$ cat src/rtl/pic_pkg.sv
// pic_pkg: phase encodings, widths and helpers shared by the PIC16F front end.
// The fetch stage and its Q-phase sequencer both import this package.
package pic_pkg;

  localparam int PROG_AW = 13;
  localparam int INSN_W  = 14;

  typedef enum logic [1:0] {
    Q1 = 2'd0,
    Q2 = 2'd1,
    Q3 = 2'd2,
    Q4 = 2'd3
  } q_phase_t;

  localparam logic [INSN_W-1:0] INSN_NOP = 14'h0000;

  function automatic q_phase_t next_phase(input q_phase_t p);
    return q_phase_t'(p + 2'd1);
  endfunction

  function automatic logic [3:0] phase_onehot(input q_phase_t p);
    return 4'b0001 << p;
  endfunction

endpackage

$ cat src/rtl/q_sequencer.sv
// q_sequencer: four-phase Q1..Q4 instruction-cycle counter.
// Holds while stalled; strobes are registered alongside the phase.
module q_sequencer
  import pic_pkg::*;
(
  input  logic       clk,
  input  logic       rst,
  input  logic       stall_i,
  output q_phase_t   phase_o,
  output logic [3:0] strobe_o
);

  q_phase_t   phase_q;
  q_phase_t   phase_d;
  logic [3:0] strobe_q;

  always_comb begin
    phase_d = phase_q;
    if (!stall_i) begin
      phase_d = next_phase(phase_q);
    end
  end

  always_ff @(posedge clk) begin
    if (rst) begin
      phase_q  <= Q1;
      strobe_q <= phase_onehot(Q1);
    end else begin
      phase_q  <= phase_d;
      strobe_q <= phase_onehot(phase_d);
    end
  end

  assign phase_o  = phase_q;
  assign strobe_o = strobe_q;

endmodule

$ cat src/rtl/instruction_fetch.sv
// instruction_fetch: Q-phase fetch stage feeding the IR of the PIC16F core.
// Prefetches one word per instruction cycle; a flush turns the next IR load into a NOP.
module instruction_fetch #(
  parameter int PROG_AW = pic_pkg::PROG_AW,
  parameter int INSN_W  = pic_pkg::INSN_W
) (
  input  logic               clk,
  input  logic               rst,
  input  logic [PROG_AW-1:0] pc_in,
  output logic               incr_pc_en,
  output logic [PROG_AW-1:0] prog_addr,
  output logic               prog_en,
  input  logic [INSN_W-1:0]  prog_data,
  input  logic               stall,
  input  logic               flush_req,
  output logic [1:0]         q_phase,
  output logic [INSN_W-1:0]  ir_out,
  output logic               ir_valid
);

  import pic_pkg::*;

  q_phase_t          phase;
  logic [3:0]        strobe;
  logic              run;
  logic              rd_en;
  logic              cap_en;
  logic              ld_en;
  logic              kill;
  logic [INSN_W-1:0] fbuf_q;
  logic [INSN_W-1:0] fbuf_d;
  logic [INSN_W-1:0] ir_q;
  logic [INSN_W-1:0] ir_d;
  logic              ir_valid_q;
  logic              ir_valid_d;
  logic              flush_q;
  logic              flush_d;

  q_sequencer u_seq (
    .clk      (clk),
    .rst      (rst),
    .stall_i  (stall),
    .phase_o  (phase),
    .strobe_o (strobe)
  );

  always_comb begin
    rd_en  = 1'b0;
    cap_en = 1'b0;
    ld_en  = 1'b0;
    unique case (1'b1)
      strobe[0]: rd_en  = 1'b1;
      strobe[1]: cap_en = 1'b1;
      strobe[2]: ;
      strobe[3]: ld_en  = 1'b1;
      default:   ;
    endcase
  end

  assign run        = !stall && !rst;
  assign prog_addr  = pc_in;
  assign prog_en    = rd_en && run;
  assign incr_pc_en = cap_en && run;
  assign q_phase    = phase;

  // A flush arriving on the load edge itself still kills that load.
  assign kill = flush_q || flush_req;

  always_comb begin
    fbuf_d     = fbuf_q;
    ir_d       = ir_q;
    ir_valid_d = ir_valid_q;
    flush_d    = kill;
    if (cap_en && !stall) begin
      fbuf_d = prog_data;
    end
    if (ld_en && !stall) begin
      ir_d       = kill ? INSN_W'(INSN_NOP) : fbuf_q;
      ir_valid_d = !kill;
      flush_d    = 1'b0;
    end
  end

  always_ff @(posedge clk) begin
    if (rst) begin
      fbuf_q     <= '0;
      ir_q       <= '0;
      ir_valid_q <= 1'b0;
      flush_q    <= 1'b0;
    end else begin
      fbuf_q     <= fbuf_d;
      ir_q       <= ir_d;
      ir_valid_q <= ir_valid_d;
      flush_q    <= flush_d;
    end
  end

  assign ir_out   = ir_q;
  assign ir_valid = ir_valid_q;

endmodule
$ cat config.mk
export PLATFORM = asap7
export DESIGN_NAME = instruction_fetch
export DESIGN_NICKNAME = d
export VERILOG_FILES = /design/src/rtl/pic_pkg.sv /design/src/rtl/q_sequencer.sv /design/src/rtl/instruction_fetch.sv
export SDC_FILE = /design/constraint.sdc
export NUM_CORES = 1
export LEC_CHECK = 0
export ABC_AREA = 1
export BUFFER_PORTS_ARGS = -buffer_cell BUFx2_ASAP7_75t_R
export CAP_MARGIN = 20
export CORE_MARGIN = 1.5
export CORE_UTILIZATION = 48
export CORNER = BC
export DETAILED_ROUTE_END_ITERATION = 12
export GPL_TIMING_DRIVEN = 1
export PLACE_DENSITY = 0.89
export SLEW_MARGIN = 10
export SYNTH_ARGS = -nofsm -noshare
export SYNTH_HDL_FRONTEND = slang
export SYNTH_SLANG_ARGS = --single-unit
$ cat constraint.sdc
# times in ps, capacitances in fF
create_clock -name clk -period 141 [get_ports clk]
set_input_delay 35.25 -clock clk [delete_from_list [all_inputs] [get_ports clk]]
set_output_delay 35.25 -clock clk [all_outputs]
set_load 1 [all_outputs]
==> results of run 1 <==
==> worst max-delay path, stage by stage (launching register included) <==
cell and delay, ps:
DFFHQNx1 41, INVx2 12, BUFx6f 14, AND3x1 18
BUFx3 14
==> flip-flops by register name, indices dropped and copies added (netlist names) <==
name            flops
fbuf_q             14
ir_out             14
u_seq.strobe_o      4
u_seq.phase_o       2
flush_q             1
ir_valid            1
==> cell usage in the layout (no fill, tap or decap), drive strengths merged <==
cell,instances
NOR2,6
OAI21,29
NOR3,15
INV,26
AND3,3
AND2,2
OR3,1
AOI21,31
NAND2,3
BUF,76
XOR2,2
DFFHQN,36
NAND3,14
==> cell families after synthesis <==
kind of cell / synth area share
simple gates: 0.2209
xor+xnor: 0.01130
compound gates: 0.2465
buf+inv: 0.1515
flops: 0.3698
==> layer usage <==
layer	part of all wire	vias to the layer above	wire, µm
M7	0	-	0
M6	0	0	0
M5	0.059	2	29
M4	0.082	47	40
M3	0.49	74	240
M2	0.36	873	178
M1	-	717	-
==> path summary, 6_finish.rpt <==
path,endpoint,depth (start not counted)
max,prog_en,4
min,fbuf_q[4],3
max reg2reg,fbuf_q[11],7
min reg2reg,fbuf_q[0],1
==> cell type report <==
class	instances	area, µm²	area share
inverters	25	1.356	0.03939
clock inverters	1	0.07290	0.002118
clock buffers	7	0.5978	0.01737
multi-input cells	106	13.91	0.4041
flip-flops and latches	36	10.50	0.3050
well taps	56	1.633	0.04744
repair buffers	69	6.357	0.1847
==> through the flow <==
step	cell area (µm²)	hold slack (ps)	setup slack [ps]	instances	power [W]
after floorplan	28.64	36.46	0.6112	195	0.0005591
after global placement	31.11	36.92	-0.6061	272	0.0005646
after detailed placement	31.11	38.62	-1.541	272	0.0005669
after CTS	32.43	7.602	-31.31	284	0.0007818
after global routing	34.42	6.382	-36.57	300	0.0008144
final	34.42	8.143	-31.05	300	0.0007959
==> power groups by stage <==
stage          clock [W]  sequential [W]  combinational (W)
6_report        0.000220        0.000417           0.000159
5_1_grt         0.000233        0.000418           0.000164
4_1_cts         0.000219        0.000416           0.000146
3_5_place_dp           0        0.000433           0.000134
3_3_place_gp           0        0.000432           0.000133
2_1_floorplan          0        0.000431           0.000128
==> repair_timing <==
action | in CTS | in global routing
cloned | 0 | 3
setup buffers | 4 | 14
pin swaps | 9 | 3
gates resized for setup | 8 | 22
endpoints found under the setup margin | 4 | 47
==> out/metrics.csv, run 1 <==
metric,value,unit
critPathCaptureType,output port,
cts_tree,done,
ys_ff_latch,36,
outcome,"complete, but fails checks",
fin_skew,2.668,ps
cts_buffers,5,
start_util,0.4897,
required,106,ps
crit_type,flop to output port,
ff2ff_setup_slack,-1,ps
grt_use_total,0.05063,
setup_ws,-31.05,ps
via_per_inst,5.710,
startpoint,u_seq.strobe_o[0],
num_vias,1713,
post-route-period-util,1.220,
h-tree-depth,2,
irDropWorstVdd,5.009,mV
intPower,0.0005538,W
die_h,10.69,µm
root_buffer,BUFx2,
wl_per_cell,1.630,µm
hold_viol_final,0,
utilization,0.5938,
die_w,10.69,µm
cts_buffer_depth,2,
switchingPower,0.0002421,W
avgSynthCellArea,0.1456,µm²
drt.antenna.violating_nets,0,
leakage,21.36,nW
worstPathMaxFanout,2,
drv_slew,0,
setup_violations,6,
fmax,5812,MHz
max-slew-margin-rel,0.7702,
ys_warn_count,1,
pwr-share-comb,0.200,
violations,negative setup slack,
clk_latency,38,ps
ys_top_cells_by_area,"DFFHQNx1 37%, AOI21x1 13%, OAI21x1 12%",
p_clk_frac,0.277,
routabilityCongestion,0.4962,
core-area,57.97,µm²
grtUsagem2,0.09839,
grt_max_degree,29,
synth_top_area_frac,0.3698,
synthTopCellsByCount,"36 x DFFHQNx1, 31 x AOI21x1, 29 x OAI21x1",
area_growth_syn_to_layout,21.26,%
port-buffer-count,36,
grt_pass1_vias,1610,
n_antenna_cell,0,
drc,0,
worstHoldStart,prog_data[4],
rsz0062_at_grt,yes,
r2r-start,u_seq.strobe_o[0],
ios,63,
die_area,114.3,µm²
syn_nets,226,
cts_sinks,36,
drt_iter0_drc,20,
layout_min_cycle_time,172.0,ps
grt_use_m3,0.09794,
nFillCells,279,
hold_path.class,input port to flop,
drive_above_1_share,0.4098,
hpwl,360.8,µm
routed_wl,489,µm
ys_types,24,
grt-ovfl-total,0,
arrival,137,ps
ys.flop_type,DFFHQNx1,
seq_area_frac_synth,0.3698,
cts_hold_buffers,0,
netSwitchingFraction,0.3042,
startpoint_type,flop,
layout.nets,274,
cts.clk_slew.worst_paths,25,ps
num_rows,28,
drv_cap,0,
syn-cell-area,28.39,µm²
yosysMostFrequentCell,DFFHQNx1,
m4_usage,0.02582,
fin_setup_tns,-62.31,ps
grt_pass1_wl,733,µm
p_per_area,23120,nW/µm²
synth_largest_area_cell,DFFHQNx1,
p_seq_frac,0.523,
dr.pass1.iters,2,
gr-max-usage-layer,M2,
worst_pin_slew,73.53,ps
async_reset_ff_frac,0,
netlist_instances,195,
(Power assumes the default switching activity.)
==> run 2, diff against run 1 <==
--- a/config.mk
+++ b/config.mk
@@ -13,8 +13,10 @@
 export CORNER = BC
 export DETAILED_ROUTE_END_ITERATION = 12
 export GPL_TIMING_DRIVEN = 1
-export PLACE_DENSITY = 0.89
+export PLACE_DENSITY = 0.88
 export SLEW_MARGIN = 10
 export SYNTH_ARGS = -nofsm -noshare
 export SYNTH_HDL_FRONTEND = slang
+export SYNTH_HIERARCHICAL = 1
+export SYNTH_MINIMUM_KEEP_SIZE = 0
 export SYNTH_SLANG_ARGS = --single-unit
==> run 2 against run 1 <==
Against the previous run: the run still ends with negative setup slack unresolved; wire length grew 12%; hold slack got worse by 1.1 ps; sequential power decreased by 1%; global-route usage increased by 0.32 points; via count up 9.0%; worst setup slack improved by 1.8 ps.
==> out/metrics.csv, run 2 <==
metric,value,unit,change
outcome,"complete, but fails checks",,unchanged
violations,negative setup slack,,unchanged
utilization,0.6628,,was 0.5938
drv_slew,0,,unchanged
hpwl,377.7,µm,was 360.8 µm
synth_largest_area_cell,DFFHQNx1,,unchanged
grt_pass1_wl,840,µm,was 733 µm
layout.nets,295,,was 274
grt-ovfl-total,0,,unchanged
fin_area,39.23,µm²,was 34.42 µm²
ios,63,,unchanged
grt_max_degree,22,,was 29
irDropWorstVdd,6.430,mV,was 5.009 mV
drc,0,,unchanged
cts_hold_buffers,0,,unchanged
ys.flop_type,DFFHQNx1,,unchanged
rsz0062_at_grt,yes,,unchanged
cts.clk_slew.worst_paths,26,ps,was 25 ps
routed_wl,547,µm,was 489 µm
h-tree-depth,2,,unchanged
setup_violations,18,,was 6
wirelength_m2,177,µm,was 178 µm
critPathCaptureType,output port,,unchanged
fmax,5875,MHz,was 5812 MHz
avgSynthCellArea,0.1496,µm²,was 0.1456 µm²
setup_ws,-29.22,ps,was -31.05 ps
die_w,10.88,µm,was 10.69 µm
crit_type,flop to output port,,unchanged
syn-cell-area,29.77,µm²,was 28.39 µm²
port-buffer-count,36,,unchanged
netlist_instances,199,,was 195
wl_per_cell,1.704,µm,was 1.630 µm
die_area,118.3,µm²,was 114.3 µm²
cts_sinks,36,,unchanged
slowest_stage,DFFHQNx1,,unchanged
ys_ff_latch,36,,unchanged
synth_top_area_frac,0.3526,,was 0.3698
hold_viol_final,0,,unchanged
required,106,ps,about the same
via_per_inst,5.816,,was 5.710
startpoint_type,flop,,unchanged
cts_tree,done,,unchanged
drv_cap,0,,unchanged
worst_pin_slew,54.71,ps,was 73.53 ps
drt.antenna.violating_nets,0,,unchanged
die_h,10.88,µm,was 10.69 µm
routabilityCongestion,0.5079,,was 0.4962
slowest_delay,41,ps,about the same
holdWs,7.027,ps,was 8.143 ps
n_antenna_cell,0,,unchanged
worstHoldStart,prog_data[10],,was prog_data[4]
stdcell_count,321,,was 300
worstPathCellList,INVx2 -> NOR2x2 -> NAND2x2 -> NOR2x1 -> BUFx3,,was INVx2 -> BUFx6f -> AND3x1 -> BUFx3
final_cell_mix,"35 x BUFx3, 32 x AOI21x1, 31 x OAI21x1, 26 x BUFx2, 26 x DFFHQNx1",,"was 36 x DFFHQNx1, 33 x BUFx2, 31 x AOI21x1, 30 x BUFx3, 29 x OAI21x1"
core-area,59.19,µm²,was 57.97 µm²
post_dp_cell_area,33.07,µm²,was 31.11 µm²
post-route-period-util,1.207,,was 1.220
grt_use_total,0.05385,,was 0.05063
root_buffer,BUFx2,,unchanged
ys_top_cells_by_area,"DFFHQNx1 35%, AOI21x1 13%, OAI21x1 12%",,"was DFFHQNx1 37%, AOI21x1 13%, OAI21x1 12%"
fin_skew,4.312,ps,was 2.668 ps
arrival,135,ps,was 137 ps
async_reset_ff_frac,0,,unchanged
grt_pass1_vias,1805,,was 1610
clk_latency,39,ps,was 38 ps
seq_area_frac_synth,0.3526,,was 0.3698
max-slew-margin-rel,0.8290,,was 0.7702
yosysMostFrequentCell,DFFHQNx1,,unchanged
dr.pass1.iters,4,,was 2
syn_nets,230,,was 226
dp.cells,282,,was 272
m4_length,52,µm,was 40 µm
ys_warn_count,33,,was 1
worstPathMaxFanout,2,,unchanged
num_rows,28,,unchanged
hold_path.class,input port to flop,,unchanged
ys_types,25,,was 24
synthTopCellsByCount,"36 x DFFHQNx1, 32 x AOI21x1, 31 x OAI21x1",,"was 36 x DFFHQNx1, 31 x AOI21x1, 29 x OAI21x1"
drive_above_1_share,0.5245,,was 0.4098
start_util,0.5029,,was 0.4897
cts_buffers,5,,unchanged
cts_buffer_depth,2,,unchanged
layout_min_cycle_time,170.2,ps,was 172.0 ps
leakage,27.63,nW,was 21.36 nW
startpoint,u_seq/strobe_o[0],,was u_seq.strobe_o[0]
wl_m3,294,µm,was 240 µm
p_per_area,22430,nW/µm²,was 23120 nW/µm²
final_common_cell,BUFx3,,was DFFHQNx1
r2r-start,u_seq/strobe_o[0],,was u_seq.strobe_o[0]
power,0.0008799,W,was 0.0007959 W
drt_iter0_drc,48,,was 20
num_vias,1867,,was 1713
area_growth_syn_to_layout,31.78,%,was 21.26%
[run 2: critical path: cells and delay by family, from the launching register on]
family,cells,cell delay [ps]
AND/OR/NAND/NOR,3,29
buffers and inverters,2,26
flip-flops,1,41
[run 2: worst paths after layout]
check	endpoint	slack, ps	cells after the start
setup reg to reg	fbuf_q[4]	-0.8	7
hold reg to reg	fbuf_q[9]	39	1
setup / recovery	incr_pc_en	-29	5
hold / removal	fbuf_q[10]	7	3
[run 2: repair_timing]
item,CTS,global route
cloned,1,3
resized for setup,47,26
pin swaps,4,5
setup buffers,16,13
endpoints found under the setup margin,26,44
[run 2: cell families after synthesis]
group                     Yosys count  share of synthesized area
DFF                                36                     0.3526
and+or+nand+nor                    42                     0.2076
buffers and inverters              56                     0.1822
xor gates and xnor gates            2                    0.01077
AOI/OAI and AO/OA                  63                     0.2468
[run 2: layout make-up]
type | count | area, µm²
fill | 252 | 19.96
multi-input combinational | 107 | 14.64
sequential | 36 | 10.64
timing repair buffer | 84 | 8.792
inverter | 30 | 2.581
tap | 56 | 1.633
clock buffer | 8 | 0.9477
[run 2: where the power goes]
group / switching (W) / internal (W) / total [W]
registers: 0.0000108 / 0.000401 / 0.000411
clock network: 0.000134 / 0.000160 / 0.000294
logic: 0.0000984 / 0.0000756 / 0.000174
[run 2: metal layers]
layer  vias up  share of wire  global-route usage
M1         760              -                   -
M2         980           0.32              0.1029
M3          79           0.54              0.1102
M4          46          0.095             0.02793
M5           2          0.042             0.02060
M6           0              0           0.0005308
M7           -              0                   0
[run 2: per-stage QoR]
| step | setup WS [ps] | setup TNS, ps |
|---|---|---|
| global placement | 0.8329 | 0 |
| detailed placement | -0.7780 | -2.410 |
| CTS | -31.04 | -129.4 |
| global route | -34.74 | -239.7 |
| floorplan | 1.125 | 0 |
| finish | -29.22 | -129.4 |
==> run 3, diff against run 2 <==
==> constraint.sdc (replaced) <==
# times in ps, capacitances in fF
create_clock -name clk -period 138 [get_ports clk]
set_input_delay 34.5 -clock clk [delete_from_list [all_inputs] [get_ports clk]]
set_output_delay 34.5 -clock clk [all_outputs]
set_load 1 [all_outputs]
==> run 3 against run 2 <==
Against the previous run: wire length shrank 4.8%; the flow still finishes with violations (negative setup slack); hold slack worse by 0.74 ps; power grew 6.5%; core utilization increased by 1.2 points; largest power group unchanged; critical path type unchanged; clock skew shrank 0.69 ps; count of clock-buffer cells in the layout fell by 1; first-iteration DRC count fell by 83%; design area increased by 1.7%.
==> out/metrics.csv, run 3 (synthesis results as in run 2) <==
metric,value,unit,change
wirelength_m2,175,µm,was 177 µm
switchingPower,0.0002524,W,was 0.0002432 W
cts_sinks,36,,unchanged
outcome,"complete, but fails checks",,unchanged
drv_slew,0,,unchanged
crit_type,flop to output port,,unchanged
final_common_cell,BUFx3,,unchanged
max-slew-margin-rel,0.8328,,was 0.8290
worstPathCellList,INVx2 -> NOR2x2 -> NAND2x2 -> NOR2x1 -> BUFx3,,unchanged
m4_length,37,µm,was 52 µm
regToRegEndpoint,ir_out[5],,was fbuf_q[4]
critPathCaptureType,output port,,unchanged
post-route-period-util,1.237,,
clk_latency,39,ps,about the same
hpwl,375.6,µm,was 377.7 µm
fin_setup_tns,-206.1,ps,was -129.4 ps
die_w,10.88,µm,unchanged
h-tree-depth,2,,unchanged
arrival,136,ps,was 135 ps
cts_hold_buffers,0,,unchanged
r2r-start,u_seq/strobe_o[0],,unchanged
grt_max_degree,19,,was 22
leakage,28.53,nW,was 27.63 nW
fmax,5860,MHz,
required,104,ps,was 106 ps
fin_skew,3.625,ps,was 4.312 ps
grt_pass1_wl,840,µm,unchanged
ios,63,,unchanged
drc,0,,unchanged
core-area,59.19,µm²,unchanged
num_rows,28,,unchanged
slowest_stage,DFFHQNx1,,unchanged
critical_path_buf_inv_count,2,,unchanged
die_area,118.3,µm²,unchanged
start_util,0.5029,,unchanged
pwr-share-comb,0.190,,was 0.198
grt-ovfl-total,0,,unchanged
cts_buffer_depth,2,,unchanged
layout_min_cycle_time,170.7,ps,
grt_use_total,0.05372,,was 0.05385
violations,negative setup slack,,unchanged
grt_use_m3,0.1143,,was 0.1102
p_clk_frac,0.362,,was 0.335
num_vias,1835,,was 1867
setup_ws,-32.66,ps,was -29.22 ps
irDropWorstVdd,5.693,mV,was 6.430 mV
wl_per_cell,1.618,µm,was 1.704 µm
hold_path_depth,3,,unchanged
n_antenna_cell,0,,unchanged
power,0.0009367,W,was 0.0008799 W
p_per_area,23470,nW/µm²,was 22430 nW/µm²
stdcell_count,322,,was 321
cts_tree,done,,unchanged
hold_viol_final,0,,unchanged
dr.pass1.iters,2,,was 4
intPower,0.0006843,W,was 0.0006367 W
worstPathMaxFanout,2,,unchanged
via_per_inst,5.699,,was 5.816
rsz0062_at_grt,yes,,unchanged
routabilityCongestion,0.5120,,was 0.5079
rr_worst_depth,7,,unchanged
m4_usage,0.02460,,was 0.02793
dp.cells,283,,was 282
area_growth_syn_to_layout,34.09,%,was 31.78%
final_cell_mix,"39 x BUFx3, 32 x AOI21x1, 31 x OAI21x1, 27 x BUFx6f, 26 x DFFHQNx1",,"was 35 x BUFx3, 32 x AOI21x1, 31 x OAI21x1, 26 x BUFx2, 26 x DFFHQNx1"
port-buffer-count,36,,unchanged
worstHoldStart,prog_data[12],,was prog_data[10]
cts.clk_slew.worst_paths,26,ps,about the same
die_h,10.88,µm,unchanged
grtUsagem2,0.1046,,was 0.1029
hold_end,fbuf_q[12],,was fbuf_q[10]
drt_iter0_drc,8,,was 48
startpoint_type,flop,,unchanged
routed_wl,521,µm,was 547 µm
holdWs,6.290,ps,was 7.027 ps
gr-max-usage-layer,M3,,unchanged
drt.antenna.violating_nets,0,,unchanged
worst_pin_slew,53.50,ps,was 54.71 ps
ff2ff_setup_slack,-4,ps,was -0.8 ps
root_buffer,BUFx2,,unchanged
p_seq_frac,0.449,,was 0.468
slowest_delay,41,ps,about the same
netSwitchingFraction,0.2694,,was 0.2764
critPathTopFamily,flip-flops,,unchanged
setup_violations,32,,was 18
hold_path.class,input port to flop,,unchanged
drv_cap,0,,unchanged
drive_above_1_share,0.5188,,was 0.5245
layout.nets,296,,was 295
wl_m3,288,µm,was 294 µm
cts_buffers,5,,unchanged
grt_pass1_vias,1791,,was 1805
run 3: changes by cell type in the layout (fill, tap and decap cells not counted):
cell	previous run	this run
INVx2	8	4
BUFx3	35	39
INVx1	9	13
BUFx12	2	1
BUFx4f	5	0
BUFx6f	22	27
NAND3x1	8	6
BUFx24	0	1
INVx3	1	2
NAND3x2	6	8
BUFx2	26	22
run 3: power groups by stage:
stage	combinational, W	sequential, W	clock (W)
3_5_place_dp	0.000143	0.000437	0
4_1_cts	0.000157	0.000420	0.000341
2_1_floorplan	0.000122	0.000436	0
6_report	0.000178	0.000420	0.000339
3_3_place_gp	0.000141	0.000437	0
5_1_grt	0.000184	0.000421	0.000353
run 3: through the flow:
step	util	worst slack [ps]	instance area [µm²]
2_1_floorplan	-	2.421	29.98
3_3_place_gp	0.5621	-0.3988	33.27
3_5_place_dp	0.5621	-3.696	33.27
4_1_cts	0.6320	-34.53	37.41
5_1_grt	0.6744	-39.43	39.92
6_report	0.6744	-32.66	39.92
run 3: layer usage:
layer,part of all wire,vias to the layer above
M1,-,760
M2,0.34,967
M3,0.55,61
M4,0.071,39
M5,0.035,8
M6,0.0019,0
M7,0,-
run 3: repair_timing:
action,CTS,global route
gates cloned,0,2
gates resized for setup,49,25
pin swaps,3,4
endpoints found under the setup margin,19,48
setup buffers,21,10
run 3: worst max path at each step:
stage	startpoint	endpoint	slack [ps]	cells past startpoint
detailed placement	stall	fbuf_q[6]	-4	6
global placement	stall	incr_pc_en	-0.4	5
floorplan	u_seq/strobe_o[0]	incr_pc_en	2	5
global route	u_seq/strobe_o[0]	incr_pc_en	-39	5
CTS	u_seq/strobe_o[0]	incr_pc_en	-35	5
finish	u_seq/strobe_o[0]	incr_pc_en	-33	5
run 3: area by class of cell:
class / count / area (µm²)
tap: 56 / 1.633
fill: 264 / 19.27
sequential: 36 / 10.64
clock buffer: 7 / 1.035
timing repair buffer: 85 / 9.113
inverter: 30 / 2.522
clock inverter: 1 / 0.07290
multi-input combinational: 107 / 14.90
run 3: worst register-to-register path, stage by stage, from the launching register on:
cell and delay [ps]:
DFFHQNx1 41, INVx2 11, NOR2x2 11, BUFx3 16, NAND2x2 15, BUFx6f 20, OAI21x1 10, AOI21x1 10
